==> src/rtl/checker_stream_sched.sv <==
// rtl/checker_stream_sched.sv - round-robin scheduler sharing one trace-format checker between N_SRC sources
// Optional stall timeout in LOAD/DRAIN is enabled by defining CHK_SCHED_TIMEOUT_EN.
module checker_stream_sched #(
  parameter int         N_SRC     = 2,
  parameter int         MAX_LEN   = 64,
  parameter logic [7:0] IDLE_CHAR = 8'h00,
  parameter int         TIMEOUT   = 64
) (
  input  logic                       clk,
  input  logic                       reset,
  input  logic [8*N_SRC-1:0]         src_char,
  input  logic [N_SRC-1:0]           src_valid,
  output logic [N_SRC-1:0]           src_ready,
  output logic [7:0]                 chk_char,
  input  logic [1:0]                 chk_format,
  output logic                       res_valid,
  output logic [$clog2(N_SRC)-1:0]   res_src,
  output logic [1:0]                 res_format,
  output logic [1:0]                 res_err,
  output logic                       busy
);

  localparam int         GW       = $clog2(N_SRC);
  localparam int         AW       = $clog2(MAX_LEN);
  localparam int         CW       = $clog2(MAX_LEN + 1);
  localparam logic [7:0] END_CHAR = 8'h23;

  typedef enum logic [2:0] {
    S_IDLE, S_LOAD, S_DRAIN, S_REPLAY, S_WAIT, S_RESULT
  } state_t;

  state_t          state, state_nx;
  logic [GW-1:0]   last, g, grant_idx, cand;
  logic            grant_found;
  logic [7:0]      buf_mem [MAX_LEN];
  logic [CW-1:0]   cnt, len, rcnt;
  logic [7:0]      cur_char;
  logic            accepting, xfer, is_end, timed_out;

  assign accepting = (state == S_LOAD) || (state == S_DRAIN);
  assign cur_char  = src_char[{g, 3'b000} +: 8];
  assign xfer      = accepting && src_valid[g];
  assign is_end    = (cur_char == END_CHAR);
  assign res_valid = (state == S_RESULT);
  assign busy      = (state != S_IDLE);

  // First valid source strictly after the last grant, wrapping around.
  always_comb begin
    grant_found = 1'b0;
    grant_idx   = '0;
    cand        = '0;
    for (int k = 1; k <= N_SRC; k++) begin
      cand = GW'((int'(last) + k) % N_SRC);
      if (!grant_found && src_valid[cand]) begin
        grant_found = 1'b1;
        grant_idx   = cand;
      end
    end
  end

`ifdef CHK_SCHED_TIMEOUT_EN
  localparam int TW = $clog2(TIMEOUT + 1);
  logic [TW-1:0] stall_cnt;

  always_ff @(posedge clk or negedge reset) begin
    if (!reset) begin
      stall_cnt <= '0;
    end else if (accepting && !xfer) begin
      stall_cnt <= stall_cnt + 1'b1;
    end else begin
      stall_cnt <= '0;
    end
  end

  assign timed_out = accepting && !xfer && (stall_cnt == TW'(TIMEOUT - 1));
`else
  assign timed_out = 1'b0 & (TIMEOUT > 0);
`endif

  always_ff @(posedge clk or negedge reset) begin
    if (!reset) state <= S_IDLE;
    else        state <= state_nx;
  end

  always_comb begin
    state_nx  = state;
    src_ready = '0;
    case (state)
      S_IDLE: begin
        if (grant_found) state_nx = S_LOAD;
      end
      S_LOAD: begin
        src_ready[g] = 1'b1;
        if (timed_out) begin
          state_nx = S_RESULT;
        end else if (xfer) begin
          if (is_end)                        state_nx = S_REPLAY;
          else if (cnt == CW'(MAX_LEN - 1))  state_nx = S_DRAIN;
        end
      end
      S_DRAIN: begin
        src_ready[g] = 1'b1;
        if (timed_out || (xfer && is_end)) state_nx = S_RESULT;
      end
      S_REPLAY: begin
        if (rcnt == len) state_nx = S_WAIT;
      end
      S_WAIT:   state_nx = S_RESULT;
      S_RESULT: state_nx = S_IDLE;
      default:  state_nx = S_IDLE;
    endcase
  end

  always_ff @(posedge clk) begin
    if ((state == S_LOAD) && xfer) buf_mem[cnt[AW-1:0]] <= cur_char;
  end

  // Replay leaves REPLAY one cycle after '#' was put on chk_char so the
  // checker consumes it before WAIT samples its verdict.
  always_ff @(posedge clk or negedge reset) begin
    if (!reset) begin
      last       <= GW'(N_SRC - 1);
      g          <= '0;
      cnt        <= '0;
      len        <= '0;
      rcnt       <= '0;
      chk_char   <= IDLE_CHAR;
      res_src    <= '0;
      res_format <= '0;
      res_err    <= '0;
    end else begin
      case (state)
        S_IDLE: begin
          if (grant_found) begin
            g    <= grant_idx;
            last <= grant_idx;
            cnt  <= '0;
          end
        end
        S_LOAD: begin
          if (timed_out) begin
            res_src    <= g;
            res_format <= 2'b00;
            res_err    <= 2'b10;
          end else if (xfer) begin
            cnt <= cnt + 1'b1;
            if (is_end) begin
              len  <= cnt + 1'b1;
              rcnt <= '0;
            end
          end
        end
        S_DRAIN: begin
          if (timed_out || (xfer && is_end)) begin
            res_src    <= g;
            res_format <= 2'b00;
            res_err    <= timed_out ? 2'b10 : 2'b01;
          end
        end
        S_REPLAY: begin
          if (rcnt != len) begin
            chk_char <= buf_mem[rcnt[AW-1:0]];
            rcnt     <= rcnt + 1'b1;
          end else begin
            chk_char <= IDLE_CHAR;
          end
        end
        S_WAIT: begin
          res_src    <= g;
          res_format <= chk_format;
          res_err    <= 2'b00;
        end
        default: ;
      endcase
    end
  end

endmodule

==> config.mk <==
export PLATFORM = asap7
export DESIGN_NAME = checker_stream_sched
export DESIGN_NICKNAME = d
export VERILOG_FILES = /design/src/rtl/checker_stream_sched.sv
export SDC_FILE = /design/constraint.sdc
export NUM_CORES = 1
export LEC_CHECK = 0
export BUFFER_PORTS_ARGS = -buffer_cell BUFx2_ASAP7_75t_R
export CAP_MARGIN = 20
export CORE_ASPECT_RATIO = 2
export CORE_MARGIN = 2
export CORE_UTILIZATION = 68
export CORNER = WC
export DETAILED_ROUTE_END_ITERATION = 12
export GPL_TIMING_DRIVEN = 0
export PLACE_DENSITY = 0.93
export SETUP_SLACK_MARGIN = 2.0
export SYNTH_ARGS = -nofsm -noshare
export SYNTH_HDL_FRONTEND = slang
export SYNTH_SLANG_ARGS = --single-unit
==> constraint.sdc <==
# times in ps, capacitances in fF
create_clock -name clk -period 930 [get_ports clk]
set_input_delay 186 -clock clk [delete_from_list [all_inputs] [get_ports clk]]
set_output_delay 186 -clock clk [all_outputs]
set_load 2 [all_outputs]
==> asap7_excerpts/config.mk <==
# Excerpt of asap7/config.mk
# The design's config.mk overrides what is set with ?=.
export DONT_USE_CELLS          = *x1p*_ASAP7* *xp*_ASAP7*
export DONT_USE_CELLS          += SDF* ICG*
export IO_PLACER_H             ?= M4
export IO_PLACER_V             ?= M5
export MIN_ROUTING_LAYER       ?= M2
export MIN_CLK_ROUTING_LAYER   ?= M4
export MAX_ROUTING_LAYER       ?= M7
==> asap7_excerpts/tech.lef <==
# Excerpt of asap7/lef/asap7_tech_1x_201209.lef
LAYER M1
  TYPE ROUTING ;
  DIRECTION VERTICAL ;
  PITCH 0.036 ;
  WIDTH 0.018 ;
END M1
LAYER M2
  TYPE ROUTING ;
  DIRECTION HORIZONTAL ;
  WIDTH 0.018 ;
  PITCH 0.045 0.036 ;
END M2
LAYER M3
  TYPE ROUTING ;
  DIRECTION VERTICAL ;
  PITCH 0.036 ;
  WIDTH 0.018 ;
END M3
LAYER M4
  TYPE ROUTING ;
  DIRECTION HORIZONTAL ;
  PITCH 0.048 ;
  WIDTH 0.024 ;
END M4
LAYER M5
  TYPE ROUTING ;
  DIRECTION VERTICAL ;
  PITCH 0.048 ;
  WIDTH 0.024 ;
END M5
LAYER M6
  TYPE ROUTING ;
  DIRECTION HORIZONTAL ;
  PITCH 0.064 ;
  WIDTH 0.032 ;
END M6
LAYER M7
  TYPE ROUTING ;
  DIRECTION VERTICAL ;
  PITCH 0.064 ;
  WIDTH 0.032 ;
  TYPE ROUTING ;
  DIRECTION VERTICAL ;
END M7
# Excerpt of asap7/lef/asap7sc7p5t_28_R_1x_220121a.lef
SITE asap7sc7p5t
  CLASS CORE ;
  SIZE 0.054 BY 0.270 ;
END asap7sc7p5t
==> asap7_excerpts/setRC.tcl <==
# Excerpt of asap7/setRC.tcl
# kohm/um and fF/um, for estimates until the routed wires are extracted.
set_layer_rc -layer M2 -resistance 4.62311E-02 -capacitance 1.84542E-01
set_layer_rc -layer M3 -resistance 3.63251E-02 -capacitance 1.53955E-01
set_layer_rc -layer M4 -resistance 2.03083E-02 -capacitance 1.89434E-01
set_layer_rc -layer M5 -resistance 1.93005E-02 -capacitance 1.71593E-01
set_layer_rc -layer M6 -resistance 1.18619E-02 -capacitance 1.76146E-01
set_layer_rc -layer M7 -resistance 1.25311E-02 -capacitance 1.47030E-01
set_wire_rc -signal -resistance 3.23151E-02 -capacitance 1.73323E-01
set_wire_rc -clock -resistance 5.13971E-02 -capacitance 1.44549E-01
==> asap7_excerpts/cells.lib <==
/* Excerpt of the cell library that the flow read, with its values unchanged. Cells: for some kinds
   of gate, the type with the most instances after synthesis (run 1). It also covers part of the
   worst setup path after layout (run 1). Delay tables are given for some arcs of that path. Units
   and nominal conditions, the same in each file, are given once. Other cells, attributes and tables
   are omitted. */
/* asap7/lib/NLDM/asap7sc7p5t_INVBUF_RVT_SS_nldm_220122.lib.gz */
library (asap7sc7p5t_INVBUF_RVT_SS_nldm_211120) {
  delay_model : table_lookup;
  capacitive_load_unit (1,ff);
  leakage_power_unit : "1pW";
  time_unit : "1ps";
  voltage_unit : "1V";
  nom_temperature : 100;
  nom_voltage : 0.63;
  operating_conditions (PVT_0P63V_100C) {
    process : 1;
    temperature : 100;
    voltage : 0.63;
  }
  lu_table_template (delay_template_7x7_x1) {
    variable_1 : input_net_transition;
    variable_2 : total_output_net_capacitance;
  }
  cell (BUFx2_ASAP7_75t_R) {
    area : 0.0729;
    pin (Y) {
      direction : output;
      function : "A";
      max_capacitance : 92.16;
      timing () {
        related_pin : "A";
        timing_sense : positive_unate;
        timing_type : combinational;
        cell_fall (delay_template_7x7_x1) {
          index_1 ("5, 10, 20, 40, 80, 160, 320");
          index_2 ("1.44, 2.88, 5.76, 11.52, 23.04, 46.08, 92.16");
          values ( \
            "27.6902, 32.3373, 40.2369, 54.6986, 82.7959, 138.678, 250.223", \
            "29.3422, 33.9744, 41.8852, 56.3616, 84.4575, 140.361, 251.908", \
            "32.9584, 37.607, 45.5072, 60.0092, 88.1342, 144.035, 255.588", \
            "39.9892, 44.6455, 52.5143, 66.8659, 94.9252, 150.788, 262.339", \
            "51.0861, 56.051, 64.2226, 78.8034, 106.827, 162.144, 273.686", \
            "65.5947, 71.0918, 79.6918, 94.6481, 122.853, 178.479, 288.892", \
            "84.2326, 90.3932, 99.7744, 115.247, 143.56, 199.475, 310.949" \
          );
        }
      }
    }
    pin (A) {
      direction : input;
      capacitance : 0.5065;
    }
  }
}
/* asap7/lib/NLDM/asap7sc7p5t_OA_RVT_SS_nldm_211120.lib.gz */
library (asap7sc7p5t_OA_RVT_SS_nldm_211120) {
  cell (OA21x2_ASAP7_75t_R) {
    area : 0.10206;
    leakage_power () {
      value : 2495.68;
    }
    pin (Y) {
      direction : output;
      function : "(A1 * B) + (A2 * B)";
      max_capacitance : 92.16;
    }
    pin (A1) {
      direction : input;
      capacitance : 0.513005;
    }
    pin (A2) {
      direction : input;
      capacitance : 0.542924;
    }
    pin (B) {
      direction : input;
      capacitance : 0.531608;
    }
  }
}
/* asap7/lib/NLDM/asap7sc7p5t_SEQ_RVT_SS_nldm_220123.lib */
library (asap7sc7p5t_SEQ_RVT_SS_nldm_220123) {
  cell (DFFHQNx1_ASAP7_75t_R) {
    area : 0.2916;
    leakage_power () {
      value : 3148.24;
    }
    pin (QN) {
      direction : output;
      function : "IQN";
      max_capacitance : 46.08;
    }
    pin (CLK) {
      direction : input;
      capacitance : 0.446638;
    }
    pin (D) {
      direction : input;
      capacitance : 0.524726;
    }
    ff (IQN,IQNN) {
      clocked_on : "CLK";
      next_state : "!D";
    }
  }
}
/* asap7/lib/NLDM/asap7sc7p5t_SIMPLE_RVT_SS_nldm_211120.lib.gz */
library (asap7sc7p5t_SIMPLE_RVT_SS_nldm_211120) {
  lu_table_template (delay_template_7x7_x1) {
    variable_1 : input_net_transition;
    variable_2 : total_output_net_capacitance;
  }
  cell (NAND2x1_ASAP7_75t_R) {
    area : 0.08748;
    leakage_power () {
      value : 1019.9;
    }
    pin (Y) {
      direction : output;
      function : "(!A) + (!B)";
      max_capacitance : 46.08;
    }
    pin (A) {
      direction : input;
      capacitance : 0.924899;
    }
    pin (B) {
      direction : input;
      capacitance : 0.924444;
    }
  }
  cell (NOR2x1_ASAP7_75t_R) {
    area : 0.08748;
    pin (Y) {
      direction : output;
      function : "(!A * !B)";
      max_capacitance : 46.08;
      timing () {
        related_pin : "B";
        timing_sense : negative_unate;
        timing_type : combinational;
        cell_fall (delay_template_7x7_x1) {
          index_1 ("5, 10, 20, 40, 80, 160, 320");
          index_2 ("0.72, 1.44, 2.88, 5.76, 11.52, 23.04, 46.08");
          values ( \
            "10.1934, 13.9223, 20.9734, 34.9962, 62.8774, 118.555, 229.875", \
            "11.8605, 15.5936, 22.746, 36.7519, 64.6009, 120.45, 231.687", \
            "15.4593, 19.281, 26.4083, 40.5106, 68.3756, 124.102, 235.211", \
            "20.5977, 25.8017, 33.9297, 48.0459, 75.9674, 131.651, 242.712", \
            "27.8939, 35.2207, 46.3748, 63.4005, 91.3216, 146.939, 257.706", \
            "38.4387, 48.4326, 64.1508, 87.6635, 122.453, 178.686, 287.481", \
            "53.7454, 67.3051, 89.0294, 120.683, 169.392, 239.551, 352.34" \
          );
        }
      }
    }
    pin (A) {
      direction : input;
      capacitance : 0.940205;
    }
    pin (B) {
      direction : input;
      capacitance : 0.955654;
    }
  }
}
# The excerpt's cells in the synthesized netlist (run 1)
# synth_cell_usage
lib_cell	count	total_area_um2
NAND2x1	663	57.999
OA21x2	537	54.806
DFFHQNx1	512	149.299
BUFx2	236	17.204
NOR2x1	26	2.274
types not in the excerpt (34)	1056	104.130
all cells	3030	385.714

# Slew, load and delay along the final worst setup path (run 1)
# With extracted wires. A load is pins plus wire; the timer also models wire resistance, so a delay can differ from the table's value at that load.
# layout_launch
kind	reg2reg
launch_clk_at_ps	147.9
# layout_arcs
lib_cell	arc	edge_in_out	wire_delay_in_ps	input_transition_ps	fanout	load_cap_fF	arc_delay_ps	t_out_ps
DFFASRHQNx1	CLK -> QN	rise -> rise	0.0	27.3	4	5.43	124.1	272.0
BUFx3	A -> Y	rise -> rise	1.0	99.5	10	12.64	71.3	344.3
NOR2x1	B -> Y	rise -> fall	3.5	71.3	10	11.60	86.9	434.7
BUFx2	A -> Y	fall -> fall	1.7	132.2	10	13.25	88.4	524.7
OA211x2	B -> Y	fall -> fall	0.9	83.8	1	1.30	80.4	606.1
OR4x1	A -> Y	fall -> fall	0.2	23.4	1	2.07	63.7	670.0
AO21x1	A2 -> Y	fall -> fall	0.5	37.3	1	1.29	41.1	711.6
OR3x1	C -> Y	fall -> fall	0.3	22.3	1	2.34	57.6	769.5
AO32x1	A3 -> Y	fall -> fall	0.7	36.0	1	0.73	52.6	822.8
BUFx3	A -> Y	fall -> fall	0.1	18.5	1	0.79	28.0	850.8
# layout_path_end
arrival_ps	850.9
required_ps	1068.7
setup_slack_ps	217.8

==> flow_summary.json, run 1 <==
{
  "grt_usage_pct": 17.12,
  "finalSetupTns_ps": 0,
  "post_cts_resized": 0,
  "cts_inserted_buffers": 26,
  "core_area_um2": 560.5,
  "synth_adder_area_share_pct": 0,
  "diodes": 0,
  "netlist_area_um2": 385.7,
  "layout_commonest_cell": "NAND2x1",
  "synth-xor-area-share_pct": 0.3326,
  "clkSlewWorstSetupHoldPaths_ps": 27,
  "arrival_ps": 851,
  "worstMarginPinSlew_ps": 280.8,
  "synth_cell_types": 39,
  "syn_inst": 3030,
  "synth-compound-area-share_pct": 28.43,
  "maxSlewHeadroom_pct": 12.24,
  "clock.fmax_mhz": 1404,
  "clkLatencyLatePin_ps": 150,
  "layout-drive-gt1-share_pct": 37.86,
  "status": "finished clean",
  "totalPowerFinal_w": 0.001856,
  "die-width_um": 20.84,
  "gp_congestion": 0.7304,
  "placed_cells": 3352,
  "yosysWarnings": 1,
  "detail_route.vias_per_cell": 8.934,
  "routed_wl_mm": 11.76,
  "hold_viol_final": 0,
  "fillers": 2626,
  "drc_errors": 0,
  "min_path_type": "primary input to flop",
  "maxCapViolCount": 0,
  "p_leak_nw": 5434,
  "fin_crit_ps": 712.2,
  "syn_to_final_growth_pct": 5.961,
  "final_cell_mix": "NAND2x1 (663), OA21x2 (537), DFFHQNx1 (512), BUFx2 (276), INVx1 (249)",
  "ant_nets": 0,
  "synth_seq_cells": 550,
  "ir_drop_uv": 2502,
  "htree_levels": 1,
  "cts_setup_buffers": 0,
  "dpl_cell_area_um2": 397.3,
  "setup_viol_count_final": 0,
  "portBuffers": 37,
  "grt.overflow.total": 0,
  "start_util_pct": 68.82,
  "end_kind": "flop",
  "synth-seq-area-share_pct": 42.44,
  "fin_skew_ps": 20.48,
  "worstPathRequired_ps": 1069,
  "clock-sinks": 550,
  "die_area_um2": 785.3,
  "post-route-period-util_pct": 76.58,
  "clk_path_buf_depth": 3,
  "synth-simple-area-share_pct": 20.42,
  "ios": 39,
  "die_h_um": 37.68,
  "routedWlPerCell_um": 3.460,
  "ff_latch_area_um2": 163.7,
  "synth_comb_area_leader": "compound AO/OA/AOI/OAI gates",
  "multi_input_area_um2": 189.7,
  "critical_path_class": "flop to flop",
  "grt_max_degree": 39,
  "slew_violations": 0,
  "drt_pass1_iterations": 5,
  "hpwl_mm": 8.446,
  "rows": 124,
  "grt_pass1_vias": 26180,
  "grt_pass1_wl_mm": 16.24,
  "powerDensity_nw_per_um2": 4541,
  "final_nets": 3154,
  "vias": 30370,
  "syn_area_per_cell_um2": 0.1273,
  "path_max_fanout": 10,
  "rsz0062_at_grt": "no",
  "drt_first_iter_violations": 847,
  "cts_hold_buffers": 0,
  "fin_cells": 3399,
  "root_buffer": "BUFx8",
  "start_kind": "flop",
  "cts_tree": "done",
  "fin_area_um2": 408.7
}
==> cells by family after synthesis <==
family,count (synthesis)
AO/OA/AOI/OAI,1057
AND/OR/NAND/NOR,882
flip-flops,550
buffers and inverters,531
XOR/XNOR,8
other,2
==> final cells by class <==
| cell class | instances | area share (%) |
|---|---|---|
| clock inverter | 7 | 0.1427 |
| inverter | 252 | 2.711 |
| tap | 248 | 1.769 |
| buffer | 279 | 5.180 |
| tie | 39 | 0.4174 |
| clock buffer | 40 | 2.658 |
| sequential | 550 | 40.05 |
| timing repair buffer | 37 | 0.6600 |
| multi-input combinational | 1947 | 46.41 |
==> Yosys cell counts, drive strengths merged <==
master / n / area share (%)
NAND2: 668 / 15
OA21: 537 / 14
DFFHQN: 512 / 39
BUF: 279 / 5.5
INV: 252 / 2.9
AO21: 244 / 5.5
OA211: 206 / 6.2
OR4: 46 / 1.2
AND2: 40 / 0.92
OR3: 40 / 0.91
DFFASRHQN: 38 / 3.7
AND3: 36 / 0.85
NOR2: 26 / 0.59
AO33: 17 / 0.64
AO22: 13 / 0.44
AOI21: 11 / 0.33
AND4: 9 / 0.24
AO32: 8 / 0.24
OR2: 8 / 0.18
XNOR2: 8 / 0.33
AO221: 6 / 0.23
OAI21: 6 / 0.18
OR5: 5 / 0.15
AO222: 4 / 0.18
AOI22: 4 / 0.15
AND5: 3 / 0.091
AOI221: 1 / 0.053
NOR3: 1 / 0.042
TIEHI: 1 / 0.011
TIELO: 1 / 0.011
==> worst paths after layout <==
kind                                startpoint                        end  slack, ps  cells past startpoint
max                        rcnt[2]$_DFFE_PN0P_    chk_char[2]$_DFFE_PN0P_        218                      9
min                              chk_format[0]  res_format[0]$_DFFE_PN0P_         66                      2
max reg2reg                rcnt[2]$_DFFE_PN0P_    chk_char[2]$_DFFE_PN0P_        218                      9
min reg2reg                 len[1]$_DFFE_PN0P_         len[1]$_DFFE_PN0P_         87                      1
max in group asynchronous                reset           last$_DFFE_PN1P_        729                      1
min in group asynchronous                reset  res_format[0]$_DFFE_PN0P_         88                      1
==> where the power goes <==
| group | internal (W) | leakage [nW] | switching, W |
|---|---|---|---|
| Clock | 0.000197 | 243 | 0.000188 |
| Combinational | 0.000322 | 3540 | 0.000522 |
| Sequential | 0.000601 | 1650 | 0.0000202 |
==> metrics by stage <==
stage          hold slack (ps)  worst slack (ps)  util (%)
2_1_floorplan            80.68             343.4         -
5_1_grt                  64.00             231.3     72.92
4_1_cts                  65.37             247.5     72.92
6_report                 65.88             217.8     72.92
3_3_place_gp             84.29             192.4     70.88
3_5_place_dp             87.64             185.2     70.88
==> critical path, stage by stage (launching register included) <==
cell and delay (ps):
DFFASRHQNx1 124, BUFx3 71, NOR2x1 87, BUFx2 88, OA211x2 80, OR4x1 64, AO21x1 41, OR3x1 58
AO32x1 53, BUFx3 28
==> flip-flops by register name, indices dropped and copies added (netlist names) <==
signal and flops:
buf_mem 512, chk_char 8, cnt 7, len 7
rcnt 7, state 3, res_format 2, g 1
last 1, res_err 1, res_src 1
==> routing by layer <==
metal  up-vias  GRT usage (%)  wire length [um]
M6          32         0.3324                52
M3        3496          35.21              5596
M4         706          5.675              2040
M7           -          1.168                91
M1       10320              -                 -
M5          62          9.051              1044
M2       15750          32.85              2936
Note: power is estimated with default switching activity, not from simulation.
==> inputs of run 2 (changes only) <==
- CORE_UTILIZATION: 68 -> 63
- PLACE_DENSITY: 0.93 -> 0.88
- clock period: 930 -> 680 ps (I/O delays scaled with it)
==> run 2 against run 1 <==
Core utilization shrank 5.6 points; final cell count grew 0.29%; non-clock buffer count is the same; power grew 37%; via count shrank 0.91%; flip-flop and latch count is the same; wire length grew 3.7%; die area grew 6.7%; design area is essentially flat; worst hold slack lost 46 ps.
==> flow_summary.json, run 2 (same netlist as run 1, synthesis figures left out) <==
{
  "rsz0062_at_grt": "no",
  "p_leak_nw": 5438,
  "hold_viol_final": 0,
  "fin_cells": 3409,
  "grt_pass1_wl_mm": 16.87,
  "critical_path_class": "flop to flop",
  "start_kind": "flop",
  "finalSetupTns_ps": 0,
  "worstHoldStart": "chk_format[0]",
  "cp_num_buf_inv": 3,
  "clock-sinks": 550,
  "netSwitchingFraction_pct": 39.40,
  "routedWlPerCell_um": 3.576,
  "path_max_fanout": 10,
  "maxSlewHeadroom_pct": 8.353,
  "clkSlewWorstSetupHoldPaths_ps": 29,
  "combinationalPowerShare_pct": 45.7,
  "cts_setup_buffers": 0,
  "syn_to_final_growth_pct": 6.056,
  "grt_usage_pct": 16.83,
  "portBuffers": 37,
  "crit_chain": "INVx1, AND3x4, AND2x4, AND4x1, BUFx3, NAND2x2, BUFx2, NAND2x1, OA21x2",
  "cpPeakStageDelay_ps": 130,
  "die_area_um2": 838.2,
  "drt_first_iter_violations": 728,
  "slew_violations": 0,
  "root_buffer": "BUFx8",
  "vias": 30090,
  "gp_congestion": 0.6932,
  "final_cell_mix": "NAND2x1 (663), OA21x2 (537), DFFHQNx1 (512), BUFx2 (274), INVx1 (249)",
  "grt_max_degree": 39,
  "hpwl_mm": 9.087,
  "setup_viol_count_final": 0,
  "powerDensity_nw_per_um2": 6201,
  "fin_crit_ps": 666.5,
  "cp.depth": 9,
  "ios": 39,
  "p_int_w": 0.001532,
  "arrival_ps": 785,
  "drt_pass1_iterations": 6,
  "grt.overflow.total": 0,
  "ant_nets": 0,
  "fin_skew_ps": 19.45,
  "min_path_type": "primary input to flop",
  "htree_levels": 1,
  "cp_slowest_cell": "DFFASRHQNx1",
  "diodes": 0,
  "ir_drop_uv": 3269,
  "seqPwrFrac_pct": 33.5,
  "die_h_um": 38.99,
  "netSwitchingPower_w": 0.0009995,
  "clk_path_buf_depth": 3,
  "clock.fmax_mhz": 1500,
  "cts_inserted_buffers": 26,
  "core_area_um2": 607.5,
  "maxCapViolCount": 0,
  "start_util_pct": 63.49,
  "die-width_um": 21.50,
  "drc_errors": 0,
  "worstPathRequired_ps": 799,
  "status": "finished clean",
  "routed_wl_mm": 12.19,
  "clkLatencyLatePin_ps": 150,
  "utilization_pct": 67.34,
  "placed_cells": 3362,
  "end_kind": "flop",
  "layout-drive-gt1-share_pct": 37.92,
  "cts_tree": "done",
  "post-route-period-util_pct": 98.02,
  "final_nets": 3154,
  "rr_startpoint": "state[0]$_DFFE_PN0P_",
  "regToRegSetupSlack_ps": 13,
  "holdPathStages": 2,
  "holdPathEnd": "res_format[0]$_DFFE_PN0P_",
  "timing.rr.end": "buf_mem[32][6]$_DFFE_PP_",
  "largest_reg_flops": 512,
  "critPathTopFamily": "simple AND/OR/NAND/NOR gates",
  "grt_pass1_vias": 26950,
  "rows": 129,
  "pwr-share-clk_pct": 20.8,
  "reg2reg_depth": 9,
  "worstMarginPinSlew_ps": 293.3,
  "detail_route.vias_per_cell": 8.827,
  "layout_commonest_cell": "NAND2x1"
}
run 2: cell count changes in the layout (fill, tap and decap cells not counted):
cell,delta
BUFx4f,+4
AND4x1,-2
AND4x2,+2
BUFx2,-2
INVx3,-2
BUFx10,-1
BUFx3,+1
INVx5,+1
INVx6,-1
run 2: routing by layer:
metal,up-vias,routed length (um),GRT usage (%)
M7,-,97,1.354
M3,3079,6072,36.16
M4,696,1656,4.381
M2,15940,2900,28.47
M6,20,31,0.1482
M5,38,1431,12.21
M1,10320,-,-
run 2: area by class of cell:
class                   count  area, um2
plain buffers             279      21.21
clock buffers              42      11.02
inverters                 252      11.08
well taps                 258      7.523
fillers                  3086      198.4
multi-input cells        1947      189.7
clock inverters             5     0.4228
tie cells                  39      1.706
repair buffers             37      2.697
flip-flops and latches    550      163.7
run 2: how the worst max path moves through the flow:
stage          slack, ps                  endpoint            startpoint
6_report              13  buf_mem[32][6]$_DFFE_PP_  state[0]$_DFFE_PN0P_
5_1_grt                3  buf_mem[38][6]$_DFFE_PP_  state[0]$_DFFE_PN0P_
4_1_cts                8  buf_mem[20][7]$_DFFE_PP_  state[0]$_DFFE_PN0P_
3_5_place_dp         -25  buf_mem[28][7]$_DFFE_PP_          src_valid[0]
3_3_place_gp         -19  buf_mem[28][7]$_DFFE_PP_          src_valid[0]
2_1_floorplan        139  buf_mem[29][7]$_DFFE_PP_  state[0]$_DFFE_PN0P_
run 2: power groups by stage:
stage | sequential [W] | clock (W) | combinational [W]
2_1_floorplan | 0.000872 | 0 | 0.000800
3_3_place_gp | 0.000876 | 0 | 0.00110
3_5_place_dp | 0.000876 | 0 | 0.00111
4_1_cts | 0.000851 | 0.000519 | 0.00111
5_1_grt | 0.000852 | 0.000539 | 0.00115
6_report | 0.000850 | 0.000528 | 0.00116
run 2: per-stage QoR:
step                worst slack (ps)  total power (W)  hold WS, ps  instance area (um2)
floorplan                      139.0         0.001673        80.68                387.3
global placement              -19.04         0.001976        84.24                397.6
detailed placement            -25.31         0.001986        87.33                397.6
CTS                            8.463         0.002484        15.72                409.0
global route                   2.980         0.002545        15.98                409.1
finish                         13.47         0.002537        19.70                409.1
run 2: repair_timing:
item                                    4_1_cts  5_1_grt
endpoints found under the setup margin       35       39
resized for setup                             2        3
hold endpoints to repair                      0        0
hold buffers                                  0        0
pin swaps                                     0        0
==> inputs of run 3 (changes only) <==
- CTS_BUF_LIST: default -> BUFx16f_ASAP7_75t_R
==> run 3 against run 2 <==
Clock power is 4.7% lower; setup slack better by 2.0 ps; core utilization is 0.12 points lower; via count is 0.14% higher; largest power group unchanged; clock skew is 2.9 ps lower; combinational power hardly changed; sequential power hardly changed.
==> flow_summary.json, run 3 (same netlist as run 1, synthesis figures left out) <==
{
  "ir_drop_uv": 3095,
  "hold_viol_final": 0,
  "worstHoldStart": "chk_format[0]",
  "min_path_type": "primary input to flop",
  "die_area_um2": 838.2,
  "routedWlPerCell_um": 3.581,
  "rr_startpoint": "state[0]$_DFFE_PN0P_",
  "htree_levels": 1,
  "place_ws_ps": -25.31,
  "holdPathEnd": "res_format[0]$_DFFE_PN0P_",
  "grt.overflow.total": 0,
  "fin_crit_ps": 664.6,
  "rows": 129,
  "rsz0062_at_grt": "no",
  "ios": 39,
  "gp_congestion": 0.6932,
  "routed_wl_mm": 12.21,
  "final_nets": 3154,
  "regToRegSetupSlack_ps": 15,
  "worstMarginPinSlew_ps": 291.9,
  "arrival_ps": 751,
  "worstPathRequired_ps": 767,
  "clkLatencyLatePin_ps": 119,
  "totalPowerFinal_w": 0.002510,
  "ff_latch_area_um2": 163.7,
  "powerDensity_nw_per_um2": 6147,
  "drt_pass1_iterations": 5,
  "vias": 30130,
  "die_h_um": 38.99,
  "clk_path_buf_depth": 3,
  "syn_to_final_growth_pct": 5.859,
  "slew_violations": 0,
  "status": "finished clean",
  "drc_errors": 0,
  "grt_pass1_wl_mm": 16.86,
  "drt_first_iter_violations": 742,
  "detail_route.vias_per_cell": 8.839,
  "die-width_um": 21.50,
  "portBuffers": 37,
  "p_leak_nw": 5422,
  "fillers": 3087,
  "final_cell_mix": "NAND2x1 (663), OA21x2 (537), DFFHQNx1 (512), BUFx2 (270), INVx1 (253)",
  "diodes": 0,
  "multi_input_area_um2": 189.7,
  "setup_viol_count_final": 0,
  "clock.fmax_mhz": 1505,
  "maxSlewHeadroom_pct": 8.776,
  "ant_nets": 0,
  "grt_usage_pct": 16.83,
  "cts_setup_buffers": 0,
  "clock-sinks": 550,
  "critical_path_class": "flop to flop",
  "core_area_um2": 607.5,
  "layout-drive-gt1-share_pct": 37.80,
  "reg2reg_depth": 8,
  "maxCapViolCount": 0,
  "post-route-period-util_pct": 97.73,
  "cts_tree": "done",
  "timing.rr.end": "buf_mem[4][2]$_DFFE_PP_",
  "hold_ws_ps": 50.89,
  "path_max_fanout": 10,
  "cts_inserted_buffers": 26,
  "root_buffer": "BUFx16f",
  "largest_reg_flops": 512,
  "layout_commonest_cell": "NAND2x1",
  "start_kind": "flop",
  "hpwl_mm": 9.087,
  "grt_max_degree": 39,
  "fin_ws_ps": 15.43,
  "end_kind": "flop",
  "clkSlewWorstSetupHoldPaths_ps": 27,
  "start_util_pct": 63.49,
  "holdPathStages": 2,
  "fin_skew_ps": 16.51,
  "grt_pass1_vias": 26980
}
-- run 3: cell count changes in the layout (fill, tap and decap cells not counted), sizes merged --
| cell | change |
|---|---|
| BUF | -12 |
| INV | +12 |
-- run 3: area by class of cell --
cell class                 instances  area share [%]
tie                               39          0.4178
clock buffer                      30           2.357
clock inverter                    17          0.2607
buffer                           279           5.195
multi-input combinational       1947           46.46
tap                              258           1.843
sequential                       550           40.09
inverter                         252           2.714
timing repair buffer              37          0.6606
-- run 3: worst max-delay path by stage --
stage	slack [ps]	from	endpoint
finish	15	state[0]$_DFFE_PN0P_	buf_mem[4][2]$_DFFE_PP_
global route	7	state[0]$_DFFE_PN0P_	buf_mem[38][6]$_DFFE_PP_
CTS	12	state[0]$_DFFE_PN0P_	buf_mem[20][7]$_DFFE_PP_
detailed placement	-25	src_valid[0]	buf_mem[28][7]$_DFFE_PP_
global placement	-19	src_valid[0]	buf_mem[28][7]$_DFFE_PP_
floorplan	139	state[0]$_DFFE_PN0P_	buf_mem[29][7]$_DFFE_PP_
-- run 3: timing repair --
item	in CTS	in global routing
gates resized for setup	2	3
endpoints found under the hold margin	0	0
hold buffers	0	0
setup endpoints to repair	30	36
-- run 3: power breakdown --
part	leakage [nW]	switching, W	internal, W
Sequential	1650	0.0000266	0.000823
Combinational	3550	0.000712	0.000440
Clock	226	0.000260	0.000243
Total	5420	0.000999	0.00151
-- run 3: stage by stage --
stage	cell area (um2)	instances	utilization, %	TNS, ps
2_1_floorplan	387.3	3067	-	0
3_3_place_gp	397.6	3362	65.44	-560.1
3_5_place_dp	397.6	3362	65.44	-821.9
4_1_cts	408.3	3409	67.20	0
5_1_grt	408.3	3409	67.21	0
6_report	408.3	3409	67.21	0
-- run 3: routing by layer --
layer	wire length (um)	GRT usage [%]	up-vias	share of wire (%)
M1	-	-	10320	-
M2	2897	28.31	15980	24
M3	6064	36.13	3038	50
M4	1671	4.479	733	14
M5	1439	12.01	36	12
M6	22	0.2742	24	0.18
M7	114	1.611	-	0.93
-- run 3: critical path, stage by stage (launching register included) --
cell	delay, ps
DFFASRHQNx1	130
INVx1	58
AND3x4	57
AND2x4	38
AND4x1	103
BUFx3	82
BUFx2	84
AO21x1	42
OA21x2	32
